## config.mk

```make
export PLATFORM = asap7
export DESIGN_NAME = fwd_hazard_unit
export DESIGN_NICKNAME = d
export VERILOG_FILES = /design/src/rtl/fwd_hazard_unit_pkg.sv /design/src/rtl/hazard_match.sv /design/src/rtl/fwd_hazard_unit.sv
export SDC_FILE = /design/constraint.sdc
export NUM_CORES = 1
export LEC_CHECK = 0
export BUFFER_PORTS_ARGS = -buffer_cell BUFx2_ASAP7_75t_R
export CORE_AREA = 2 2 17.1 17.3
export CORNER = WC
export DETAILED_ROUTE_END_ITERATION = 10
export DIE_AREA = 0 0 19.1 19.3
export GPL_ROUTABILITY_DRIVEN = 0
export GPL_TIMING_DRIVEN = 0
export PLACE_DENSITY = 0.87
export SETUP_SLACK_MARGIN = 50.0
export SLEW_MARGIN = 10
export SYNTH_ARGS = -nofsm -noshare
export SYNTH_HDL_FRONTEND = slang
export SYNTH_HIERARCHICAL = 1
export SYNTH_MINIMUM_KEEP_SIZE = 0
export SYNTH_SLANG_ARGS = --single-unit
```

## constraint.sdc

```tcl
# times in ps, capacitances in fF
create_clock -name clk -period 1210 [get_ports clk]
set_input_delay 363 -clock clk [delete_from_list [all_inputs] [get_ports clk]]
set_output_delay 363 -clock clk [all_outputs]
set_load 1 [all_outputs]
```

## src/rtl/fwd_hazard_unit_pkg.sv

```systemverilog
// Purpose : shared encodings and parameter defaults for the forwarding/hazard unit.
// Latency : n/a (constants and a constant function only).
// Backpr. : n/a.
package fwd_hazard_unit_pkg;

    // fwd_src value meaning "operand comes from the register file".
    localparam int FWD_RF      = 0;

    // Default ready stages: ALU results are usable from EX, load data from MEM.
    localparam int ALU_RDY_DEF = 0;
    localparam int LD_RDY_DEF  = 1;

    // Width of a fwd_src field: it must encode RF plus one code per tracked stage.
    function automatic int fwd_sel_w(input int nstage);
        return (nstage < 1) ? 1 : $clog2(nstage + 1);
    endfunction

endpackage

```

## src/rtl/hazard_match.sv

```systemverilog
// Purpose : one source operand - youngest-producer match, readiness check and operand mux.
// Latency : purely combinational, same cycle as the ID inputs.
// Backpr. : none; a not-ready hit is reported on hazard_o for the parent to stall on.
// Ports   : rs_i/used_i describe the operand; tbl_*_i is the in-flight writer table
//           (entry 0 = EX); rf_data_i/stage_data_i are the candidate values;
//           opnd_o/fwd_src_o are the selection, hazard_o a not-ready hit, fwd_o a ready forward.
module hazard_match
    import fwd_hazard_unit_pkg::*;
#(
    parameter int XLEN    = 32,
    parameter int AW      = 5,
    parameter int NSTAGE  = 3,
    parameter int SW      = 2,
    parameter int ALU_RDY = ALU_RDY_DEF,
    parameter int LD_RDY  = LD_RDY_DEF
) (
    input  logic [AW-1:0]          rs_i,
    input  logic                   used_i,
    input  logic [NSTAGE-1:0]      tbl_v_i,
    input  logic [NSTAGE*AW-1:0]   tbl_rd_i,
    input  logic [NSTAGE-1:0]      tbl_ld_i,
    input  logic [XLEN-1:0]        rf_data_i,
    input  logic [NSTAGE*XLEN-1:0] stage_data_i,
    output logic [XLEN-1:0]        opnd_o,
    output logic [SW-1:0]          fwd_src_o,
    output logic                   hazard_o,
    output logic                   fwd_o
);

    logic            hit;
    int              hit_k;
    logic            hit_ld;
    logic [XLEN-1:0] hit_data;
    int              rdy_stage;

    always_comb begin
        hit      = 1'b0;
        hit_k    = 0;
        hit_ld   = 1'b0;
        hit_data = '0;
        // Scan oldest to youngest so the youngest matching entry overwrites the others.
        for (int k = NSTAGE - 1; k >= 0; k--) begin
            if (tbl_v_i[k] && (tbl_rd_i[k*AW +: AW] == rs_i)) begin
                hit      = 1'b1;
                hit_k    = k;
                hit_ld   = tbl_ld_i[k];
                hit_data = stage_data_i[k*XLEN +: XLEN];
            end
        end
        // x0 and unread operands never forward, whatever the table holds.
        if (!used_i || (rs_i == '0)) begin
            hit = 1'b0;
        end
        rdy_stage = hit_ld ? LD_RDY : ALU_RDY;

        opnd_o    = rf_data_i;
        fwd_src_o = SW'(FWD_RF);
        hazard_o  = 1'b0;
        fwd_o     = 1'b0;
        if (hit) begin
            // The stage value is passed through even when not ready; it is simply unused then.
            opnd_o = hit_data;
            if (hit_k >= rdy_stage) begin
                fwd_src_o = SW'(hit_k + 1);
                fwd_o     = 1'b1;
            end else begin
                hazard_o  = 1'b1;
            end
        end
    end

endmodule

```

## src/rtl/fwd_hazard_unit.sv

```systemverilog
// Purpose : operand forwarding, load-use/memory-wait stall and bubble control between ID and ID/EX.
// Latency : selection/stall combinational in the ID cycle; writer table lags ID by one cycle.
// Backpr. : stall holds PC and IF/ID (mem_wait or unresolved hazard); bubble forces a NOP into ID/EX.
// Ports   : clk/rst (sync, active-low); id_* describe the ID instruction; rf_data/stage_data are
//           candidate values; mem_wait/flush are pipeline controls; opnd_data/fwd_src are the
//           selected operands; stall/bubble control; stall_cnt/fwd_cnt saturating perf counters.
module fwd_hazard_unit
    import fwd_hazard_unit_pkg::*;
#(
    parameter int XLEN    = 32,
    parameter int NREG    = 32,
    parameter int NSRC    = 2,
    parameter int NSTAGE  = 3,
    parameter int ALU_RDY = ALU_RDY_DEF,
    parameter int LD_RDY  = LD_RDY_DEF,
    parameter int CNTW    = 32,
    localparam int AW     = $clog2(NREG),
    localparam int SW     = fwd_sel_w(NSTAGE)
) (
    input  logic                   clk,
    input  logic                   rst,
    input  logic                   id_valid,
    input  logic [NSRC*AW-1:0]     id_rs,
    input  logic [NSRC-1:0]        id_rs_used,
    input  logic [AW-1:0]          id_rd,
    input  logic                   id_reg_write,
    input  logic                   id_is_load,
    input  logic [NSRC*XLEN-1:0]   rf_data,
    input  logic [NSTAGE*XLEN-1:0] stage_data,
    input  logic                   mem_wait,
    input  logic                   flush,
    output logic [NSRC*XLEN-1:0]   opnd_data,
    output logic [NSRC*SW-1:0]     fwd_src,
    output logic                   stall,
    output logic                   bubble,
    output logic [CNTW-1:0]        stall_cnt,
    output logic [CNTW-1:0]        fwd_cnt
);

    localparam int CW1 = CNTW + 1;

    // In-flight writer table, entry k = instruction now in stage k.
    logic [NSTAGE-1:0]    v_q,  v_d;
    logic [NSTAGE*AW-1:0] rd_q, rd_d;
    logic [NSTAGE-1:0]    ld_q, ld_d;
    logic [CNTW-1:0]      stall_cnt_q, stall_cnt_d;
    logic [CNTW-1:0]      fwd_cnt_q,   fwd_cnt_d;

    logic [NSRC-1:0]      hazard;
    logic [NSRC-1:0]      fwd;
    logic                 accept;
    int                   n_fwd;
    logic [CNTW:0]        stall_sum;
    logic [CNTW:0]        fwd_sum;

    for (genvar s = 0; s < NSRC; s++) begin : g_src
        hazard_match #(
            .XLEN    (XLEN),
            .AW      (AW),
            .NSTAGE  (NSTAGE),
            .SW      (SW),
            .ALU_RDY (ALU_RDY),
            .LD_RDY  (LD_RDY)
        ) u_match (
            .rs_i         (id_rs[s*AW +: AW]),
            .used_i       (id_rs_used[s]),
            .tbl_v_i      (v_q),
            .tbl_rd_i     (rd_q),
            .tbl_ld_i     (ld_q),
            .rf_data_i    (rf_data[s*XLEN +: XLEN]),
            .stage_data_i (stage_data),
            .opnd_o       (opnd_data[s*XLEN +: XLEN]),
            .fwd_src_o    (fwd_src[s*SW +: SW]),
            .hazard_o     (hazard[s]),
            .fwd_o        (fwd[s])
        );
    end

    // A flushed instruction cannot stall: it is being killed anyway.
    assign stall  = mem_wait | (id_valid & ~flush & (|hazard));
    assign bubble = stall | flush;
    assign accept = id_valid & id_reg_write & (id_rd != '0) & ~stall & ~flush;

    always_comb begin
        v_d  = v_q;
        rd_d = rd_q;
        ld_d = ld_q;
        // During a memory wait the whole pipe is frozen, so the table must not advance.
        if (!mem_wait) begin
            for (int k = NSTAGE - 1; k >= 1; k--) begin
                v_d[k]          = v_q[k-1];
                rd_d[k*AW +: AW] = rd_q[(k-1)*AW +: AW];
                ld_d[k]         = ld_q[k-1];
            end
            v_d[0]       = accept;
            rd_d[AW-1:0] = accept ? id_rd : '0;
            ld_d[0]      = accept & id_is_load;
        end
    end

    always_comb begin
        n_fwd = 0;
        for (int s = 0; s < NSRC; s++) begin
            if (fwd[s]) begin
                n_fwd = n_fwd + 1;
            end
        end
        // Forwards only count when the instruction actually moves on.
        if (stall) begin
            n_fwd = 0;
        end
        stall_sum   = {1'b0, stall_cnt_q} + CW1'(stall);
        fwd_sum     = {1'b0, fwd_cnt_q} + CW1'(n_fwd);
        stall_cnt_d = stall_sum[CNTW] ? '1 : stall_sum[CNTW-1:0];
        fwd_cnt_d   = fwd_sum[CNTW]   ? '1 : fwd_sum[CNTW-1:0];
    end

    always_ff @(posedge clk) begin
        if (!rst) begin
            v_q         <= '0;
            rd_q        <= '0;
            ld_q        <= '0;
            stall_cnt_q <= '0;
            fwd_cnt_q   <= '0;
        end else begin
            v_q         <= v_d;
            rd_q        <= rd_d;
            ld_q        <= ld_d;
            stall_cnt_q <= stall_cnt_d;
            fwd_cnt_q   <= fwd_cnt_d;
        end
    end

    assign stall_cnt = stall_cnt_q;
    assign fwd_cnt   = fwd_cnt_q;

endmodule

```

## asap7_excerpts/config.mk

```make
# Some lines of asap7/config.mk
# A value set with ?= is a default, which the design's own settings replace.
export DONT_USE_CELLS          = *x1p*_ASAP7* *xp*_ASAP7*
export DONT_USE_CELLS          += SDF* ICG*
export MIN_ROUTING_LAYER       ?= M2
export MIN_CLK_ROUTING_LAYER   ?= M4
export MAX_ROUTING_LAYER       ?= M7
```

## asap7_excerpts/tech.lef

```lef
# Some lines of asap7/lef/asap7_tech_1x_201209.lef
LAYER M1
  TYPE ROUTING ;
  DIRECTION VERTICAL ;
  PITCH 0.036 ;
  WIDTH 0.018 ;
END M1
LAYER M2
  TYPE ROUTING ;
  DIRECTION HORIZONTAL ;
  WIDTH 0.018 ;
  PITCH 0.045 0.036 ;
END M2
LAYER M3
  TYPE ROUTING ;
  DIRECTION VERTICAL ;
  PITCH 0.036 ;
  WIDTH 0.018 ;
END M3
LAYER M4
  TYPE ROUTING ;
  DIRECTION HORIZONTAL ;
  PITCH 0.048 ;
  WIDTH 0.024 ;
END M4
LAYER M5
  TYPE ROUTING ;
  DIRECTION VERTICAL ;
  PITCH 0.048 ;
  WIDTH 0.024 ;
END M5
LAYER M6
  TYPE ROUTING ;
  DIRECTION HORIZONTAL ;
  PITCH 0.064 ;
  WIDTH 0.032 ;
END M6
LAYER M7
  TYPE ROUTING ;
  DIRECTION VERTICAL ;
  PITCH 0.064 ;
  WIDTH 0.032 ;
  TYPE ROUTING ;
  DIRECTION VERTICAL ;
END M7
# Some lines of asap7/lef/asap7sc7p5t_28_R_1x_220121a.lef
SITE asap7sc7p5t
  CLASS CORE ;
  SIZE 0.054 BY 0.270 ;
END asap7sc7p5t
```

## asap7_excerpts/setRC.tcl

```tcl
# Some lines of asap7/setRC.tcl
# Resistance in kohm and capacitance in fF, per um of wire. Final timing uses extracted values instead.
set_layer_rc -layer M2 -resistance 4.62311E-02 -capacitance 1.84542E-01
set_layer_rc -layer M3 -resistance 3.63251E-02 -capacitance 1.53955E-01
set_layer_rc -layer M4 -resistance 2.03083E-02 -capacitance 1.89434E-01
set_layer_rc -layer M5 -resistance 1.93005E-02 -capacitance 1.71593E-01
set_layer_rc -layer M6 -resistance 1.18619E-02 -capacitance 1.76146E-01
set_layer_rc -layer M7 -resistance 1.25311E-02 -capacitance 1.47030E-01
set_wire_rc -signal -resistance 3.23151E-02 -capacitance 1.73323E-01
set_wire_rc -clock -resistance 5.13971E-02 -capacitance 1.44549E-01
```

## asap7_excerpts/cells.lib

```liberty
/* An excerpt, not the whole library; the values are those that the flow read. Cells: for some kinds
   of gate, the type with the most total area after synthesis of the first run. It also covers part
   of the worst setup path after layout of the first run. Some of that path's arcs have their delay
   table, with only the index points near the path's slews and loads. Of an arc's conditions, only
   those that set its delay on the path are kept. Units and nominal conditions, the same in each
   file, are given once. Everything else is left out. */
/* asap7/lib/NLDM/asap7sc7p5t_AO_RVT_SS_nldm_211120.lib.gz */
library (asap7sc7p5t_AO_RVT_SS_nldm_211120) {
  delay_model : table_lookup;
  capacitive_load_unit (1,ff);
  leakage_power_unit : "1pW";
  time_unit : "1ps";
  voltage_unit : "1V";
  nom_temperature : 100;
  nom_voltage : 0.63;
  operating_conditions (PVT_0P63V_100C) {
    process : 1;
    temperature : 100;
    voltage : 0.63;
  }
  lu_table_template (delay_template_7x7_x1) {
    variable_1 : input_net_transition;
    variable_2 : total_output_net_capacitance;
  }
  cell (AO221x1_ASAP7_75t_R) {
    area : 0.1458;
    leakage_power () {
      value : 1552.65;
    }
    pin (Y) {
      direction : output;
      function : "(A1 * A2) + (B1 * B2) + (C)";
    }
    pin (A1) {
      direction : input;
      capacitance : 0.437155;
      rise_capacitance : 0.434319;
      fall_capacitance : 0.437155;
    }
    pin (A2) {
      direction : input;
      capacitance : 0.404668;
      rise_capacitance : 0.403759;
      fall_capacitance : 0.404668;
    }
    pin (B1) {
      direction : input;
      capacitance : 0.483656;
      rise_capacitance : 0.483545;
      fall_capacitance : 0.483656;
    }
    pin (B2) {
      direction : input;
      capacitance : 0.451061;
      rise_capacitance : 0.451061;
      fall_capacitance : 0.44697;
    }
    pin (C) {
      direction : input;
      capacitance : 0.447895;
      rise_capacitance : 0.443705;
      fall_capacitance : 0.447895;
    }
  }
  cell (AO32x1_ASAP7_75t_R) {
    area : 0.11664;
    pin (Y) {
      direction : output;
      function : "(A1 * A2 * A3) + (B1 * B2)";
      timing () {
        related_pin : "A1";
        timing_sense : positive_unate;
        timing_type : combinational;
        when : "(A2 * A3 * B1 * !B2)";
        cell_fall (delay_template_7x7_x1) {
          index_1 ("40, 80");
          index_2 ("0.72, 1.44, 2.88");
          values ( \
            "48.6296, 53.8153, 62.4111", \
            "56.9434, 62.3218, 71.1392" \
          );
        }
      }
    }
    pin (A1) {
      direction : input;
      capacitance : 0.466978;
      rise_capacitance : 0.464106;
      fall_capacitance : 0.466978;
    }
    pin (A2) {
      direction : input;
      capacitance : 0.382854;
      rise_capacitance : 0.382854;
      fall_capacitance : 0.380172;
    }
    pin (A3) {
      direction : input;
      capacitance : 0.431154;
      rise_capacitance : 0.431154;
      fall_capacitance : 0.427334;
    }
    pin (B1) {
      direction : input;
      capacitance : 0.415392;
      rise_capacitance : 0.415392;
      fall_capacitance : 0.415157;
    }
    pin (B2) {
      direction : input;
      capacitance : 0.373094;
      rise_capacitance : 0.373094;
      fall_capacitance : 0.368904;
    }
  }
}
/* asap7/lib/NLDM/asap7sc7p5t_INVBUF_RVT_SS_nldm_220122.lib.gz */
library (asap7sc7p5t_INVBUF_RVT_SS_nldm_211120) {
  lu_table_template (delay_template_7x7_x1) {
    variable_1 : input_net_transition;
    variable_2 : total_output_net_capacitance;
  }
  cell (BUFx2_ASAP7_75t_R) {
    area : 0.0729;
    pin (Y) {
      direction : output;
      function : "A";
      timing () {
        related_pin : "A";
        timing_sense : positive_unate;
        timing_type : combinational;
        cell_fall (delay_template_7x7_x1) {
          index_1 ("10, 20, 40");
          index_2 ("1.44, 2.88, 5.76, 11.52, 23.04");
          values ( \
            "29.3422, 33.9744, 41.8852, 56.3616, 84.4575", \
            "32.9584, 37.607, 45.5072, 60.0092, 88.1342", \
            "39.9892, 44.6455, 52.5143, 66.8659, 94.9252" \
          );
        }
      }
    }
    pin (A) {
      direction : input;
      capacitance : 0.5065;
      rise_capacitance : 0.5065;
      fall_capacitance : 0.506375;
    }
  }
}
/* asap7/lib/NLDM/asap7sc7p5t_OA_RVT_SS_nldm_211120.lib.gz */
library (asap7sc7p5t_OA_RVT_SS_nldm_211120) {
  cell (OA21x2_ASAP7_75t_R) {
    area : 0.10206;
    leakage_power () {
      value : 2495.68;
    }
    pin (Y) {
      direction : output;
      function : "(A1 * B) + (A2 * B)";
    }
    pin (A1) {
      direction : input;
      capacitance : 0.513005;
      rise_capacitance : 0.508331;
      fall_capacitance : 0.513005;
    }
    pin (A2) {
      direction : input;
      capacitance : 0.542924;
      rise_capacitance : 0.542924;
      fall_capacitance : 0.542145;
    }
    pin (B) {
      direction : input;
      capacitance : 0.531608;
      rise_capacitance : 0.531608;
      fall_capacitance : 0.525547;
    }
  }
}
/* asap7/lib/NLDM/asap7sc7p5t_SEQ_RVT_SS_nldm_220123.lib */
library (asap7sc7p5t_SEQ_RVT_SS_nldm_220123) {
  cell (DFFHQNx1_ASAP7_75t_R) {
    area : 0.2916;
    leakage_power () {
      value : 3148.24;
    }
    pin (QN) {
      direction : output;
      function : "IQN";
    }
    pin (CLK) {
      direction : input;
      capacitance : 0.446638;
      rise_capacitance : 0.446567;
      fall_capacitance : 0.446638;
    }
    pin (D) {
      direction : input;
      capacitance : 0.524726;
      rise_capacitance : 0.524726;
      fall_capacitance : 0.518657;
    }
    ff (IQN,IQNN) {
      clocked_on : "CLK";
      next_state : "!D";
    }
  }
}
/* asap7/lib/NLDM/asap7sc7p5t_SIMPLE_RVT_SS_nldm_211120.lib.gz */
library (asap7sc7p5t_SIMPLE_RVT_SS_nldm_211120) {
  lu_table_template (delay_template_7x7_x1) {
    variable_1 : input_net_transition;
    variable_2 : total_output_net_capacitance;
  }
  cell (AND3x4_ASAP7_75t_R) {
    area : 0.20412;
    pin (Y) {
      direction : output;
      function : "(A * B * C)";
      timing () {
        related_pin : "C";
        timing_sense : positive_unate;
        timing_type : combinational;
        cell_fall (delay_template_7x7_x1) {
          index_1 ("10, 20, 40, 80");
          index_2 ("2.88, 5.76, 11.52");
          values ( \
            "42.8995, 48.2818, 57.0097", \
            "46.3359, 51.6842, 60.4731", \
            "53.8225, 59.1968, 67.981", \
            "67.8946, 73.3061, 82.0741" \
          );
        }
      }
    }
    pin (A) {
      direction : input;
      capacitance : 0.929651;
      rise_capacitance : 0.929185;
      fall_capacitance : 0.929651;
    }
    pin (B) {
      direction : input;
      capacitance : 0.88764;
      rise_capacitance : 0.88764;
      fall_capacitance : 0.854746;
    }
    pin (C) {
      direction : input;
      capacitance : 0.919501;
      rise_capacitance : 0.919501;
      fall_capacitance : 0.884543;
    }
  }
  cell (XNOR2x2_ASAP7_75t_R) {
    area : 0.16038;
    leakage_power () {
      value : 3279.96;
    }
    pin (Y) {
      direction : output;
      function : "(A * B) + (!A * !B)";
      timing () {
        related_pin : "A";
        timing_sense : negative_unate;
        timing_type : combinational;
        when : "!B";
        cell_fall (delay_template_7x7_x1) {
          index_1 ("20, 40");
          index_2 ("1.44, 2.88");
          values ( \
            "55.9613, 61.532", \
            "62.1239, 67.681" \
          );
        }
      }
    }
    pin (A) {
      direction : input;
      capacitance : 0.902191;
      rise_capacitance : 0.901377;
      fall_capacitance : 0.902191;
    }
    pin (B) {
      direction : input;
      capacitance : 0.858791;
      rise_capacitance : 0.858791;
      fall_capacitance : 0.773648;
    }
  }
}
```

* Use of the excerpt's cells after synthesis of the first run
** Instances and area
- DFFHQNx1 :: count 85, total area 24.786 um^2
- OA21x2 :: count 114, total area 11.635 um^2
- XNOR2x2 :: count 59, total area 9.462 um^2
- AO221x1 :: count 64, total area 9.331 um^2
- AO32x1 :: count 64, total area 7.465 um^2
- BUFx2 :: count 75, total area 5.468 um^2
- other types (32) :: count 428, total area 37.514 um^2
- total :: count 889, total area 105.661 um^2

* Slew, load and delay along the final worst setup path of the first run
Extracted parasitics: loads include the wires, and delays are computed at the effective capacitance, not at the whole load.
** Launch
- Path type :: input to output
- Input arrival :: 363.0 ps
** Arcs
- BUFx2 :: pins A->Y, edges rise->rise, input wire delay 0.0 ps, input transition 0.1 ps, load capacitance 3.81 fF, cell delay 30.8 ps, output arrival 393.8 ps
- XNOR2x2 :: pins A->Y, edges rise->fall, input wire delay 0.5 ps, input transition 33.9 ps, load capacitance 0.65 fF, cell delay 57.2 ps, output arrival 451.5 ps
- AND2x2 :: pins A->Y, edges fall->fall, input wire delay 0.0 ps, input transition 14.7 ps, load capacitance 2.42 fF, cell delay 36.2 ps, output arrival 487.7 ps
- AND3x4 :: pins C->Y, edges fall->fall, input wire delay 0.3 ps, input transition 20.5 ps, load capacitance 3.02 fF, cell delay 46.7 ps, output arrival 534.7 ps
- OR3x2 :: pins A->Y, edges fall->fall, input wire delay 0.5 ps, input transition 19.1 ps, load capacitance 3.73 fF, cell delay 63.2 ps, output arrival 598.3 ps
- BUFx6f :: pins A->Y, edges fall->fall, input wire delay 0.2 ps, input transition 35.8 ps, load capacitance 2.02 fF, cell delay 33.2 ps, output arrival 631.7 ps
- BUFx2 :: pins A->Y, edges fall->fall, input wire delay 0.3 ps, input transition 11.3 ps, load capacitance 7.44 fF, cell delay 45.6 ps, output arrival 677.6 ps
- AO32x1 :: pins A1->Y, edges fall->fall, input wire delay 1.4 ps, input transition 47.0 ps, load capacitance 0.75 fF, cell delay 50.3 ps, output arrival 729.3 ps
- BUFx2 :: pins A->Y, edges fall->fall, input wire delay 0.1 ps, input transition 18.6 ps, load capacitance 1.12 fF, cell delay 31.4 ps, output arrival 760.8 ps
- BUFx2 :: pins A->Y, edges fall->fall, input wire delay 0.1 ps, input transition 13.2 ps, load capacitance 1.60 fF, cell delay 30.9 ps, output arrival 791.8 ps
** At the end point
- Arrival time :: 792.1 ps
- Required time :: 847.0 ps
- Path slack :: 54.9 ps

==> flow_summary.json, run 1 <==
{
  "status": "completed",
  "cellLeakagePower_uw": 2.01,
  "synth_area_um2": 104,
  "clk_latency_ps": 94,
  "slew_headroom_pct": 64.2,
  "syn-instance-count": 879,
  "finalWirelength_um": 3630,
  "grt_max_degree": 15,
  "clock_path_buffers": 2,
  "rsz0062_at_grt": "yes",
  "io_pins": 318,
  "syn_nets": 1064,
  "crit_fanout": 10,
  "root_buffer": "BUFx4",
  "grt_pass1_vias": 9271,
  "drt_iter0_drc": 325,
  "initial_core_util_pct": 46.0,
  "dieWidth_um": 19.1,
  "arrival_ps": 792,
  "final_util_pct": 60.7,
  "grt_overflow_total": 0,
  "vdd_ir_drop_max_mv": 0.591,
  "finalHoldViolCount": 0,
  "htree_levels": 3,
  "syn_to_final_growth_pct": 31.8,
  "max_freq_mhz": 866,
  "final-max-slew-violation-count": 0,
  "placed_cells": 1306,
  "final_layout_size_suffix_gt1_share_pct": 62.5,
  "hpwlAfterDp_um": 2970,
  "clk_pin_slew_ps": 39,
  "worstSetupEndpointType": "output pin",
  "firstDrtPassIters": 4,
  "dieArea_um2": 369,
  "routedWlPerCell_um": 2.69,
  "r2r_setup_slack_ps": 223,
  "slowest_stage": "OR3x2",
  "wl_m4_um": 647,
  "hp-class": "reg2reg",
  "core_um2": 227,
  "setup_violations": 0,
  "antenna_cells": 0,
  "powerDensity_nw_per_um2": 1070,
  "maxCapViolations": 0,
  "worstHoldStart": "fwd_cnt[31]",
  "tightest_slew_ps": 115,
  "setup.worst_path.class": "in2out",
  "m3_length_um": 1580,
  "crit_path_max_incr_delay_ps": 63,
  "via_per_inst": 7.57,
  "num-nets-final": 1420,
  "min_period_over_period_pct": 95.5,
  "cp_cell_sequence": "BUFx2 > XNOR2x2 > AND2x2 > AND3x4 > OR3x2 > BUFx6f > BUFx2 > AO32x1 > BUFx2 > BUFx2",
  "avgSynthCellArea_um2": 0.119,
  "cp_common_cell": "BUFx2",
  "wl_m2_um": 1220,
  "cp.required_ps": 847,
  "r2r-start": "rd_q[7]",
  "cts.sinks": 83,
  "start_kind": "primary input",
  "cts_buffers": 9,
  "rows": 56,
  "instances_no_fill": 1352,
  "ctsHoldBuffers": 0,
  "die_y_um": 19.3,
  "startpoint": "id_rs[9]",
  "post-route-drc-count": 0,
  "final_antenna_net_count": 0,
  "min_period_ps": 1155,
  "yosys_warnings": 34,
  "grt_pass1_wl_um": 5240,
  "finalClockSkew_ps": 7.16,
  "vias": 10200,
  "portBuffers": 315,
  "cts_tree": "done",
  "grt_usage_pct": 11.3
}
-- layout by cell type, fill, tap and decap left out, types with 4 or more instances in the layout --
| master | n |
|---|---|
| INVx1 | 103 |
| AO21x1 | 4 |
| NAND2x1 | 16 |
| AND2x2 | 30 |
| OA21x2 | 114 |
| AO32x1 | 64 |
| BUFx2 | 372 |
| XNOR2x2 | 59 |
| AO22x1 | 6 |
| NOR2x1 | 13 |
| BUFx6f | 32 |
| AO221x1 | 64 |
| OR2x2 | 11 |
| OR3x1 | 45 |
| BUFx3 | 86 |
| DFFHQNx1 | 83 |
| OR4x1 | 26 |
| AND2x4 | 5 |
| INVx3 | 4 |
| AND3x1 | 10 |
| OAI21x1 | 14 |
| OA211x2 | 21 |
| BUFx4 | 9 |
| OR5x1 | 4 |
-- critical path: cells and delay by family --
kind                   cells  cell delay (ps)
buffers and inverters      5              172
AND/OR/NAND/NOR            3              146
XOR/XNOR                   1               57
AO/OA/AOI/OAI              1               50
-- final cells by class --
class,instances,area [um^2]
Multi-Input combinational cell,541,63.4
Tap cell,112,3.27
Inverter,106,4.68
Sequential cell,83,24.2
Clock buffer,11,1.43
Timing Repair Buffer,345,26.7
Clock inverter,5,0.408
Buffer,149,13.5
Fill cell,1154,89.3
-- per-layer routing --
metal / global-route usage (%) / share of wire, % / vias up
M6: 0 / 0 / 0
M3: 21.5 / 43 / 968
M2: 24.0 / 34 / 5306
M7: 0 / 0 / -
M5: 3.60 / 5.1 / 0
M1: - / - / 3828
M4: 6.06 / 18 / 127
-- power breakdown --
group          leakage, uW  internal, uW  total (uW)  switching [uW]
Clock               0.0321          19.2        41.5            22.3
Combinational         1.76          23.7        40.1            14.7
Sequential           0.211          64.4        65.1           0.494
-- final timing paths --
| kind | to | cells past startpoint |
|---|---|---|
| max | opnd_data[32] | 10 |
| min | fwd_cnt[31] | 1 |
| max reg2reg | fwd_cnt[30] | 19 |
| min reg2reg | fwd_cnt[31] | 1 |
-- flip-flops by register name, indices dropped and copies added, names as in the netlist --
register	flops
ld_q	1
fwd_cnt	32
rd_q	15
v_q	3
stall_cnt	32
-- what timing repair did --
item / in CTS / in global routing
setup buffers: 14 / 11
gates resized for setup: 17 / 37
endpoints found under the setup margin: 29 / 83
pin swaps: 16 / 39
gates cloned: 4 / 1
-- through the flow --
step / worst slack [ps] / instance area, um^2 / TNS [ps] / hold slack, ps / total power [uW]
after floorplan: -4.40 / 105 / -4.40 / 80.5 / 90.6
after global placement: -103 / 132 / -1704 / 84.6 / 106
final: 54.9 / 138 / 0 / 86.0 / 147
after global routing: 46.3 / 138 / 0 / 88.0 / 151
after CTS: 48.2 / 135 / 0 / 85.8 / 146
after detailed placement: -113 / 132 / -1941 / 85.9 / 106
Note: power is estimated with default switching activity, not from simulation.
==> inputs of run 2 (changes only) <==
CORE_AREA = 2 2 21.6 21.8   (was 2 2 17.1 17.3)
DIE_AREA = 0 0 23.6 23.8   (was 0 0 19.1 19.3)
PLACE_DENSITY = 0.6   (was 0.87)
==> run 2 against run 1 <==
Sequential power about the same. Combinational power barely moved. Critical path depth did not move. Register-to-register slack improved by 3 ps. Global-route usage down 3.1 points. Critical endpoint is now opnd_data[56]. Largest cell class unchanged. Power grew 5.4%. First-iteration DRC count grew 2.8%. Utilization is 24 points lower. Non-clock buffer count is 9 higher. Fmax about the same. Design area grew 0.88%.
==> flow_summary.json, run 2 (synthesis results as in run 1) <==
{
  "cp_top_family": "simple AND/OR/NAND/NOR gates",
  "vias": 10300,
  "hp-class": "reg2reg",
  "post-route-drc-count": 0,
  "firstDrtPassIters": 5,
  "powerDensity_nw_per_um2": 1110,
  "final_layout_size_suffix_gt1_share_pct": 62.5,
  "layout_commonest_cell": "BUFx2",
  "cts.sinks": 83,
  "cp_cell_sequence": "BUFx2 > XNOR2x1 > OA211x2 > AND3x4 > OR3x2 > NAND2x2 > BUFx6f > AO32x1 > BUFx3 > BUFx2",
  "vdd_ir_drop_max_mv": 0.626,
  "max_freq_mhz": 865,
  "dieArea_um2": 562,
  "cp_common_cell": "BUFx2",
  "setup_violations": 0,
  "pre_cts_slack_ps": -123,
  "grt_usage_pct": 8.14,
  "clock_path_buffers": 2,
  "rows": 72,
  "ff2ff_path_depth": 19,
  "core_um2": 380,
  "finalInstanceArea_um2": 139,
  "final_antenna_net_count": 0,
  "io_pins": 318,
  "slew_headroom_pct": 64.0,
  "drt_iter0_drc": 334,
  "finalHoldViolCount": 0,
  "grt_overflow_total": 0,
  "rsz0062_at_grt": "yes",
  "portBuffers": 315,
  "min_period_over_period_pct": 95.6,
  "grt_pass1_vias": 9020,
  "final_util_pct": 36.5,
  "root_buffer": "BUFx4",
  "cp.required_ps": 847,
  "cellLeakagePower_uw": 2.00,
  "finalWirelength_um": 4040,
  "grt_max_degree": 15,
  "grt_pass1_wl_um": 5700,
  "crit_path_max_incr_delay_ps": 69,
  "cts_buffers": 9,
  "power_uw": 155,
  "final-max-slew-violation-count": 0,
  "worstSetupEndpointType": "output pin",
  "clk_latency_ps": 96,
  "hold_depth": 1,
  "finalSetupTns_ps": 0,
  "final_cell_mix": "BUFx2 (402), OA21x2 (114), INVx1 (106)",
  "num-nets-final": 1429,
  "crit_buf_inv": 4,
  "arrival_ps": 793,
  "cts_tree": "done",
  "routedWlPerCell_um": 2.90,
  "status": "completed",
  "cp.depth": 10,
  "tightest_slew_ps": 115,
  "slowest_stage": "OR3x2",
  "hpwlAfterDp_um": 3330,
  "antenna_cells": 0,
  "setup.worst_path.class": "in2out",
  "finalClockSkew_ps": 7.08,
  "crit_fanout": 10,
  "via_per_inst": 7.39,
  "start_kind": "primary input",
  "setup_ws_ps": 53.7,
  "htree_levels": 3,
  "maxCapViolations": 0,
  "dieWidth_um": 23.6,
  "initial_core_util_pct": 27.5,
  "syn_to_final_growth_pct": 33.0,
  "min_period_ps": 1156,
  "clk_pin_slew_ps": 40,
  "postPlaceCellArea_um2": 133,
  "die_y_um": 23.8
}
-- run 2: cell types whose count changed in the layout (fill, tap and decap cells not counted) --
cell	before	now
INVx1	103	106
BUFx12f	3	4
AND2x2	30	29
BUFx10	0	3
AND2x4	5	6
INVx2	3	0
INVx3	4	2
BUFx3	86	74
BUFx6f	32	21
BUFx2	372	402
-- run 2: per-layer routing --
metal / routed length (um) / part of all wire (%) / global-route usage [%]
M5: 129 / 3.2 / 1.69
M3: 1700 / 42 / 14.9
M7: 0 / 0 / 0
M2: 1450 / 36 / 17.9
M4: 760 / 19 / 5.53
M6: 0 / 0 / 0
-- run 2: cell type report --
type / count / area [um^2]
sequential: 83 / 24.2
clock buffer: 13 / 1.97
multi-input combinational: 541 / 63.5
inverter: 106 / 4.64
fill: 1997 / 241
buffer: 149 / 13.9
clock inverter: 3 / 0.262
timing repair buffer: 354 / 26.3
tap: 144 / 4.20
-- run 2: final timing paths --
| path | slack, ps | start | endpoint |
|---|---|---|---|
| hold reg to reg | 85 | fwd_cnt[31] | fwd_cnt[31] |
| setup reg to reg | 226 | rd_q[1] | fwd_cnt[30] |
| setup / recovery | 54 | id_rs[7] | opnd_data[56] |
| hold / removal | 85 | fwd_cnt[31] | fwd_cnt[31] |
-- run 2: report_power, final --
group | internal, uW | switching (uW)
sequential | 64.3 | 0.482
clock | 26.1 | 23.3
combinational | 23.4 | 15.0
total | 114 | 38.8
-- run 2: timing repair --
action | 4_1_cts | 5_1_grt
setup buffers | 14 | 21
cloned | 2 | 2
pin swaps | 10 | 26
gates resized for setup | 7 | 19
setup endpoints to repair | 33 | 77
hold buffers | 0 | 0
-- run 2: per-stage QoR --
step / hold WS [ps] / instances
after detailed placement: 86.4 / 1338
after global placement: 85.2 / 1338
after CTS: 86.3 / 1370
after global routing: 88.3 / 1393
final: 85.5 / 1393
after floorplan: 80.5 / 879
